[src/rtl/microcode_pkg.sv]
// Shared encodings for the microcode sequencer: next-address controls, operand
// source selects, memory commands, fixed ROM field widths and sequencer states.
package microcode_pkg;

    localparam int unsigned ALU_OP_W  = 5;
    localparam int unsigned BUS_SEL_W = 5;
    localparam int unsigned MEM_CTL_W = 3;
    localparam int unsigned NAC_W     = 3;
    localparam int unsigned REG_SRC_W = 2;
    localparam int unsigned IMM_SEL_W = 2;

    // Dispatch lands on {opcode, 3'b000}; each opcode owns an 8-word slot
    localparam int unsigned DISPATCH_SHIFT = 3;
    localparam int unsigned FETCH_ADDR     = 0;

    // Next-address control
    typedef enum logic [NAC_W-1:0] {
        NAC_SEQ      = 3'd0,
        NAC_FETCH    = 3'd1,
        NAC_DISPATCH = 3'd2,
        NAC_BRZ      = 3'd3,
        NAC_WAITHIT  = 3'd4,
        NAC_HALT     = 3'd5
    } nac_e;

    // Register read-select source
    typedef enum logic [REG_SRC_W-1:0] {
        REG_SRC_FIX = 2'd0,
        REG_SRC_OP1 = 2'd1,
        REG_SRC_OP2 = 2'd2
    } reg_src_e;

    // Immediate source
    typedef enum logic [IMM_SEL_W-1:0] {
        IMM_NONE    = 2'd0,
        IMM_OP2     = 2'd1,
        IMM_OP1_OP2 = 2'd2
    } imm_sel_e;

    // Memory commands
    localparam logic [MEM_CTL_W-1:0] MEM_IDLE  = 3'd0;
    localparam logic [MEM_CTL_W-1:0] MEM_FETCH = 3'd1;
    localparam logic [MEM_CTL_W-1:0] MEM_READ  = 3'd2;
    localparam logic [MEM_CTL_W-1:0] MEM_WRITE = 3'd4;

    // Sequencer states
    typedef enum logic [1:0] {
        ST_RUN    = 2'd0,
        ST_WAIT   = 2'd1,
        ST_HALTED = 2'd2
    } state_e;

    // Width-independent part of a ROM word; parametrised fields travel separately
    typedef struct packed {
        logic [ALU_OP_W-1:0]  alu_op;
        logic [BUS_SEL_W-1:0] bus_sel;
        logic [MEM_CTL_W-1:0] mem_ctl;
        nac_e                 nac;
        reg_src_e             reg_src;
        imm_sel_e             imm_sel;
        logic                 wr_dest;
    } ctl_t;

endpackage

[src/rtl/microcode_rom.sv]
// Combinational microcode ROM: micro-address -> control word.
// Any address not listed decodes as a HALT word with all fields zero.
module microcode_rom
    import microcode_pkg::*;
#(
    parameter int unsigned NUM_REGS  = 16,
    parameter int unsigned REG_SEL_W = 4,
    parameter int unsigned UADDR_W   = 9
) (
    input  logic [UADDR_W-1:0]   i_addr,
    output ctl_t                 o_ctl,
    output logic [NUM_REGS-1:0]  o_wr_mask,
    output logic [REG_SEL_W-1:0] o_reg_fix,
    output logic [UADDR_W-1:0]   o_target
);

    // Microprogram table
    always_comb begin
        o_ctl     = '{alu_op: '0, bus_sel: '0, mem_ctl: MEM_IDLE, nac: NAC_HALT,
                      reg_src: REG_SRC_FIX, imm_sel: IMM_NONE, wr_dest: 1'b0};
        o_wr_mask = '0;
        o_reg_fix = '0;
        o_target  = '0;
        case (i_addr)
            // FETCH: issue instruction fetch, wait for the memory
            UADDR_W'(9'h000): begin
                o_ctl.bus_sel = 5'd1;
                o_ctl.mem_ctl = MEM_FETCH;
                o_ctl.nac     = NAC_WAITHIT;
            end
            // Latch instruction register and dispatch on opcode
            UADDR_W'(9'h001): begin
                o_ctl.bus_sel = 5'd2;
                o_wr_mask     = NUM_REGS'(1);
                o_ctl.nac     = NAC_DISPATCH;
            end
            // opcode 1: halt (non-zero fields must not reach the outputs)
            UADDR_W'(9'h008): begin
                o_ctl.alu_op  = 5'd31;
                o_ctl.bus_sel = 5'd31;
                o_ctl.mem_ctl = MEM_READ;
                o_ctl.nac     = NAC_HALT;
            end
            // opcode 2: store op1 register with short immediate
            UADDR_W'(9'h010): begin
                o_ctl.alu_op  = 5'd2;
                o_ctl.mem_ctl = MEM_WRITE;
                o_ctl.reg_src = REG_SRC_OP1;
                o_ctl.imm_sel = IMM_OP2;
                o_ctl.nac     = NAC_SEQ;
            end
            UADDR_W'(9'h011): begin
                o_ctl.alu_op  = 5'd4;
                o_reg_fix     = REG_SEL_W'(10);
                o_ctl.nac     = NAC_FETCH;
            end
            // opcode 10: ALU op writing top register and op1 destination
            UADDR_W'(9'h050): begin
                o_ctl.alu_op  = 5'd3;
                o_ctl.bus_sel = 5'd3;
                o_wr_mask     = NUM_REGS'(1) << (NUM_REGS - 1);
                o_ctl.wr_dest = 1'b1;
                o_ctl.reg_src = REG_SRC_OP2;
                o_ctl.imm_sel = IMM_OP1_OP2;
                o_ctl.nac     = NAC_SEQ;
            end
            UADDR_W'(9'h051): begin
                o_ctl.alu_op  = 5'd1;
                o_ctl.nac     = NAC_BRZ;
                o_target      = UADDR_W'(9'h1F0);
            end
            UADDR_W'(9'h052): begin
                o_ctl.bus_sel = 5'd4;
                o_ctl.nac     = NAC_FETCH;
            end
            // Zero-path handler near the top of the space
            UADDR_W'(9'h1F0): begin
                o_ctl.alu_op  = 5'd6;
                o_ctl.nac     = NAC_BRZ;
                o_target      = UADDR_W'(9'h1FF);
            end
            // Last word: sequential step wraps back to FETCH
            UADDR_W'(9'h1FF): begin
                o_ctl.mem_ctl = MEM_READ;
                o_ctl.nac     = NAC_SEQ;
            end
            default: ;
        endcase
    end

endmodule

[src/rtl/microcode_sequencer.sv]
// Microprogrammed control unit: micro-PC, next-address logic and registered
// control word. Optional wait timeout built when WAIT_TIMEOUT_EN is defined.
module microcode_sequencer
    import microcode_pkg::*;
#(
    parameter int unsigned NUM_REGS  = 16,
    parameter int unsigned REG_SEL_W = 4,
    parameter int unsigned UADDR_W   = 9,
    parameter int unsigned IMM_W     = 16,
    parameter int unsigned WAIT_MAX  = 255
) (
    input  logic                          clk,
    input  logic                          reset,
    input  logic                          en,
    input  logic [UADDR_W-DISPATCH_SHIFT-1:0] opcode,
    input  logic [REG_SEL_W-1:0]          operand1,
    input  logic [REG_SEL_W-1:0]          operand2,
    input  logic                          z_flag,
    input  logic                          mem_hit,
    output logic [ALU_OP_W-1:0]           alu_op,
    output logic [BUS_SEL_W-1:0]          bus_sel,
    output logic [NUM_REGS-1:0]           wr_en,
    output logic [REG_SEL_W-1:0]          reg_sel,
    output logic [MEM_CTL_W-1:0]          mem_ctl,
    output logic [IMM_W-1:0]              immediate,
    output logic [UADDR_W-1:0]            upc,
    output logic                          finished,
    output logic                          bus_err
);

    state_e               r_state;
    logic [UADDR_W-1:0]   r_upc;
    logic [ALU_OP_W-1:0]  r_alu_op;
    logic [BUS_SEL_W-1:0] r_bus_sel;
    logic [NUM_REGS-1:0]  r_wr_en;
    logic [REG_SEL_W-1:0] r_reg_sel;
    logic [MEM_CTL_W-1:0] r_mem_ctl;
    logic [IMM_W-1:0]     r_imm;
    logic                 r_finished;

    ctl_t                 w_ctl;
    logic [NUM_REGS-1:0]  w_wr_mask;
    logic [REG_SEL_W-1:0] w_reg_fix;
    logic [UADDR_W-1:0]   w_target;
    logic [NUM_REGS-1:0]  w_wr_en;
    logic [REG_SEL_W-1:0] w_reg_sel;
    logic [IMM_W-1:0]     w_imm;
    logic [UADDR_W-1:0]   w_upc_inc;
    logic [UADDR_W-1:0]   w_dispatch;

    microcode_rom #(
        .NUM_REGS  (NUM_REGS),
        .REG_SEL_W (REG_SEL_W),
        .UADDR_W   (UADDR_W)
    ) u_rom (
        .i_addr    (r_upc),
        .o_ctl     (w_ctl),
        .o_wr_mask (w_wr_mask),
        .o_reg_fix (w_reg_fix),
        .o_target  (w_target)
    );

    assign w_upc_inc  = r_upc + UADDR_W'(1);
    assign w_dispatch = {opcode, DISPATCH_SHIFT'(0)};

    // Decode the current ROM word against the instruction operand fields
    always_comb begin
        w_wr_en   = w_wr_mask | (w_ctl.wr_dest ? (NUM_REGS'(1) << operand1) : '0);
        w_reg_sel = w_reg_fix;
        w_imm     = '0;
        case (w_ctl.reg_src)
            REG_SRC_OP1: w_reg_sel = operand1;
            REG_SRC_OP2: w_reg_sel = operand2;
            default:     w_reg_sel = w_reg_fix;
        endcase
        case (w_ctl.imm_sel)
            IMM_OP2:     w_imm = IMM_W'(operand2);
            IMM_OP1_OP2: w_imm = IMM_W'({operand1, operand2});
            default:     w_imm = '0;
        endcase
    end

`ifdef WAIT_TIMEOUT_EN
    localparam int unsigned WAIT_CNT_W = $clog2(WAIT_MAX + 1);

    logic [WAIT_CNT_W-1:0] r_wait_cnt;
    logic [WAIT_CNT_W-1:0] w_wait_cnt_inc;
    logic                  r_bus_err;

    assign w_wait_cnt_inc = r_wait_cnt + WAIT_CNT_W'(1);
    assign bus_err        = r_bus_err;
`else
    // No timeout in this build; WAIT_MAX only kept for a common parameter list
    assign bus_err = 1'b0 & (|WAIT_MAX);
`endif

    // Sequencer FSM, micro-PC and registered control word
    always_ff @(posedge clk) begin
        if (reset) begin
            r_state    <= ST_RUN;
            r_upc      <= UADDR_W'(FETCH_ADDR);
            r_alu_op   <= '0;
            r_bus_sel  <= '0;
            r_wr_en    <= '0;
            r_reg_sel  <= '0;
            r_mem_ctl  <= MEM_IDLE;
            r_imm      <= '0;
            r_finished <= 1'b0;
`ifdef WAIT_TIMEOUT_EN
            r_wait_cnt <= '0;
            r_bus_err  <= 1'b0;
`endif
        end else if (en) begin
            case (r_state)
                ST_RUN: begin
                    if (w_ctl.nac == NAC_HALT) begin
                        r_alu_op   <= '0;
                        r_bus_sel  <= '0;
                        r_wr_en    <= '0;
                        r_reg_sel  <= '0;
                        r_mem_ctl  <= MEM_IDLE;
                        r_imm      <= '0;
                        r_finished <= 1'b1;
                        r_state    <= ST_HALTED;
                    end else begin
                        r_alu_op  <= w_ctl.alu_op;
                        r_bus_sel <= w_ctl.bus_sel;
                        r_wr_en   <= w_wr_en;
                        r_reg_sel <= w_reg_sel;
                        r_mem_ctl <= w_ctl.mem_ctl;
                        r_imm     <= w_imm;
                        case (w_ctl.nac)
                            NAC_SEQ:      r_upc <= w_upc_inc;
                            NAC_FETCH:    r_upc <= UADDR_W'(FETCH_ADDR);
                            NAC_DISPATCH: r_upc <= w_dispatch;
                            NAC_BRZ:      r_upc <= z_flag ? w_target : w_upc_inc;
                            NAC_WAITHIT: begin
                                if (mem_hit) begin
                                    r_upc <= w_upc_inc;
                                end else begin
                                    r_state <= ST_WAIT;
`ifdef WAIT_TIMEOUT_EN
                                    r_wait_cnt <= '0;
`endif
                                end
                            end
                            default: ;
                        endcase
                    end
                end
                ST_WAIT: begin
                    // Outputs keep the WAITHIT word while stalled here
                    if (mem_hit) begin
                        r_upc   <= w_upc_inc;
                        r_state <= ST_RUN;
                    end
`ifdef WAIT_TIMEOUT_EN
                    else begin
                        r_wait_cnt <= w_wait_cnt_inc;
                        if (32'(w_wait_cnt_inc) == WAIT_MAX) begin
                            r_alu_op   <= '0;
                            r_bus_sel  <= '0;
                            r_wr_en    <= '0;
                            r_reg_sel  <= '0;
                            r_mem_ctl  <= MEM_IDLE;
                            r_imm      <= '0;
                            r_bus_err  <= 1'b1;
                            r_finished <= 1'b1;
                            r_state    <= ST_HALTED;
                        end
                    end
`endif
                end
                ST_HALTED: ;
                default: r_state <= ST_HALTED;
            endcase
        end
    end

    assign alu_op    = r_alu_op;
    assign bus_sel   = r_bus_sel;
    assign wr_en     = r_wr_en;
    assign reg_sel   = r_reg_sel;
    assign mem_ctl   = r_mem_ctl;
    assign immediate = r_imm;
    assign upc       = r_upc;
    assign finished  = r_finished;

endmodule

[config.mk]
export PLATFORM = ihp-sg13g2
export DESIGN_NAME = microcode_sequencer
export DESIGN_NICKNAME = d
export VERILOG_FILES = /design/src/rtl/microcode_pkg.sv /design/src/rtl/microcode_rom.sv /design/src/rtl/microcode_sequencer.sv
export SDC_FILE = /design/constraint.sdc
export NUM_CORES = 1
export LEC_CHECK = 0
export BUFFER_PORTS_ARGS = -buffer_cell sg13g2_buf_2
export CAP_MARGIN = 5
export CORE_MARGIN = 20
export CORE_UTILIZATION = 49
export CTS_CLUSTER_SIZE = 8
export DETAILED_ROUTE_END_ITERATION = 7
export HOLD_SLACK_MARGIN = 0.03
export PLACE_DENSITY = 0.76
export SETUP_SLACK_MARGIN = 0.15
export SLEW_MARGIN = 15
export SYNTH_ARGS = -nofsm -noshare
export SYNTH_HDL_FRONTEND = slang
export SYNTH_SLANG_ARGS = --single-unit
[constraint.sdc]
create_clock -name clk -period 1.2 [get_ports clk]
set_input_delay 0.18 -clock clk [delete_from_list [all_inputs] [get_ports clk]]
set_output_delay 0.18 -clock clk [all_outputs]
set_load 0.1 [all_outputs]
==> results.md <==
- For this block, the via count after detailed routing is approximately 3200.
- The remaining max-slew budget at the tightest pin is 0.905.
- Clock latency on the worst-skew pair, taken at its later pin, is 230 ps.
- The count of nets left with antenna violations once routing finished came out at 0.
- The startpoint of the worst setup timing path is upc[6]$_SDFFE_PP0P_.
- The worst hold path cell count is 2.
- After global routing the overflow that remains totals 0.
- The count of final max-slew check failures came to 0.
- The tightest min-delay check is of the in -> reg type.
- The number of I/O pins is 79.
- Setup slack on the worst reg-to-reg path comes out at -180 ps.
- The most frequent standard cell in the layout excluding fill and tap cells is sg13g2_buf_2.
- The die covers 20000 um2.
- In the synthesized netlist, the number of instances is 335.
- The per-instance average area after synthesis is 15.1 um2.
- Across the placement rows, the number of tap cells is 0.
- Including well taps, the total number of placed cells is 519.
- After routing the design area is around 7400 um2.
- The number of fillers in the final layout is 460.
- The critical path is of the reg -> reg type.
- The routed wire length is 13500 um.
- The die width is 141 um.
- The clock passes through at most 2 buffers.
- The repair_antennas step left the layout with diodes totalling 0.
- The area growth from synthesis to layout is 46.7%.
- The detail-routed via count per cell is approximately 5.6.
- The worst hold path terminates at upc[1]$_SDFFE_PP0P_.
- The number of CTS-inserted buffers is 9.
- The flip-flop and latch area is 2420 um2.
- The number of input and output port buffers inserted is 65.
- Summed over all cells, the static leakage comes to 208 nW.
- After synthesis, the netlist uses 30 different library cells.
- Of all nets on the critical path, the largest fanout is 7.
- Before antenna repair, the detailed router went through 5 iterations.
- The origin of the worst min-delay path is reset.
- The worst-case IR drop observed on VDD is 0.00877 V.
- Entering global routing, the biggest net connects 9 pins.
- The critical path goes through and3_1, buf_2, and4_1, a221oi_1, buf_2, a21oi_2, buf_1, buf_1, a221oi_1.
- The DRC violation total after the first TritonRoute iteration is between 200 and 300.
- Of the available clock period, the critical path in the final layout requires 1.15.
- The worst setup slack after layout is -182 ps.
- The multi-input combinational cells in the finished layout cover a total of 2450 um2.
- The count of H-tree levels built during CTS is 3.
- The path depth of the worst reg2reg path is 9.
- Setup repair after global routing could not meet its margin everywhere.
- The startpoint identified for the worst register-to-register timing path is upc[6]$_SDFFE_PP0P_.
- After detailed placement, the total cell area comes to 6590 um2.
- The number of violations of the max-capacitance limit is 0.
- In the routed design, unresolved DRC markers number 0.
- For this run, the number of Yosys warnings is 1.
- The count of endpoints failing setup in the final report is 42.
- TritonCTS built the clock tree.
- The global placer's final weighted congestion is about 0.54.
- Counting I/O delays and the setup requirement, the final critical path takes 1380 ps.
- The finished layout holds 569 standard cells, fillers aside.
- The number of core rows is 26.
- The achievable frequency is 724 MHz.
- The slew of the pin with the lowest slew margin is 237 ps.
- The synthesized design contains 49 register bits.
- The wire-length estimate of the detail-placed layout is 10100 um.
- The number of antenna violations at the first check in global routing is 0.
- The final reports fail on setup timing.
- The synthesized netlist occupies a cell area of 5040 um2.
- After the last flow step, the layout net total stands at 583.
- Clock-pin slew was measured on the worst setup and hold paths at around 50 ps.
- The flow ran to the end, but the final reports show violations.
- The first global-routing pass estimated just under 20000 um of wire.
- The endpoint identified for the worst register-to-register timing path is upc[8]$_SDFFE_PP0P_.
- The height of the die is 141 um.
- The number of max-fanout violations in the final report is 0.
- The final number of hold-violating endpoints came to 0.
- The final setup skew is approximately 8.7 ps.
- Data on the critical path is required at its endpoint by 1280 ps.
- The number of global-route vias before repair is a little over 3000.
- The power density over cell area is approximately 830 nW/um2.
- For this design, the slowest cell found on the critical path is sg13g2_dfrbpq_2.
- The core region is between 9000 and 10000 um2.
- For this design, the sink count on the clock tree is approximately 50.
- After detailed routing, the average wire length per cell comes to 23.8 um.
- The total power after layout is just over 0.006 W.
- STA classifies the critical path startpoint as a flop.
- For this run, the total global-route usage over all layers was measured as 0.0889.
- The layout cell share with drive strength beyond 1 is 0.295.
- In the layout the commonest cells are sg13g2_buf_2 (94), sg13g2_buf_1 (78), sg13g2_tiehi (49).
- The worst setup path is captured at a flop.
- Of the synthesized area, sequential elements account for 0.476.
- The worst stage delay on the critical path is about 210 ps.
- The root buffer cell chosen for the clock tree is sg13g2_buf_4.
- STA puts the critical path data arrival time at 1460 ps.
- The effective utilization at floorplan is 0.507.
## synth_stat cells
cell / instances / share of area
sg13g2_dfrbpq_1: 49 / 0.48
sg13g2_nor2_1: 37 / 0.053
sg13g2_a21oi_1: 35 / 0.063
sg13g2_buf_1: 28 / 0.040
sg13g2_nand2_1: 26 / 0.037
sg13g2_a22oi_1: 22 / 0.047
sg13g2_o21ai_1: 22 / 0.040
sg13g2_nand3_1: 15 / 0.027
sg13g2_inv_1: 14 / 0.015
sg13g2_nor3_1: 12 / 0.022
sg13g2_a21o_1: 9 / 0.023
sg13g2_a221oi_1: 8 / 0.023
sg13g2_and2_1: 8 / 0.014
sg13g2_or2_1: 8 / 0.014
sg13g2_nand2b_1: 7 / 0.013
sg13g2_and3_1: 4 / 0.010
sg13g2_nand4_1: 4 / 0.0086
sg13g2_nor4_1: 4 / 0.0086
sg13g2_nor2b_1: 3 / 0.0054
sg13g2_xnor2_1: 3 / 0.0086
sg13g2_a21oi_2: 2 / 0.0058
sg13g2_and4_1: 2 / 0.0058
sg13g2_buf_2: 2 / 0.0036
sg13g2_buf_8: 2 / 0.0094
sg13g2_nor3_2: 2 / 0.0065
sg13g2_nor4_2: 2 / 0.0086
sg13g2_or4_1: 2 / 0.0058
sg13g2_or3_2: 1 / 0.0029
sg13g2_tiehi: 1 / 0.0014
sg13g2_tielo: 1 / 0.0014
## logic make-up after synthesis
group	synth area share
flip-flops	0.476
buffers and inverters	0.0684
AND/OR/NAND/NOR	0.243
other	0.00288
AO/OA/AOI/OAI	0.201
XOR/XNOR	0.00863
## routing by layer
metal   vias to the layer above  global-route usage  wire [um]
Metal4                        4                   0        737
Metal2                     1422               0.231       7140
Metal1                     1615                   -          -
Metal3                      125               0.136       5630
Metal5                        -                   0         17
## through the flow
| stage | TNS, ps | hold WS [ps] | util | setup WS [ps] |
|---|---|---|---|---|
| final | -4000 | 147 | 0.743 | -182 |
| after global routing | -6730 | 127 | 0.743 | -239 |
| after CTS | -1430 | 127 | 0.710 | -143 |
| after detailed placement | -1930 | 292 | 0.662 | -155 |
| after global placement | -1000 | 287 | 0.662 | -122 |
| after floorplan | -5610 | 294 | - | -341 |
## critical path: cells and delay by family, from the launching register on
| kind | cells | cell delay (ps) |
|---|---|---|
| compound gates | 3 | 410 |
| buf+inv | 4 | 410 |
| flops | 1 | 210 |
| simple gates | 2 | 190 |
## flip-flops by register name (all words and copies together), names as in the netlist
register	count
wr_en	16
upc	9
immediate	8
reg_sel	4
alu_op	3
bus_sel	3
mem_ctl	3
r_state	2
finished	1
## power by group
group          internal, W  switching, W
Combinational      0.00106       0.00182
Clock             0.000294      0.000368
Sequential         0.00249     0.0000949
## repair_timing
item                                    4_1_cts  5_1_grt
pin swaps                                    32       25
setup buffers                                19       15
gates resized for setup                      31       43
endpoints found under the setup margin       48       51
hold buffers                                  0        0
## area by class of cell
class                   count  area share
multi-input cells         238       0.331
flip-flops and latches     49       0.327
repair buffers            190       0.249
tie cells                  62      0.0608
clock buffers               9      0.0177
inverters                  14      0.0103
clock inverters             7     0.00515
## worst max path at each step
stage	endpoint	slack, ps	cells after the start
2_1_floorplan	upc[1]$_SDFFE_PP0P_	-340	7
3_3_place_gp	upc[8]$_SDFFE_PP0P_	-120	7
3_5_place_dp	upc[8]$_SDFFE_PP0P_	-150	8
4_1_cts	upc[8]$_SDFFE_PP0P_	-140	9
5_1_grt	upc[8]$_SDFFE_PP0P_	-240	9
6_report	upc[8]$_SDFFE_PP0P_	-180	9
No activity file was read; power rests on OpenSTA's default activity.
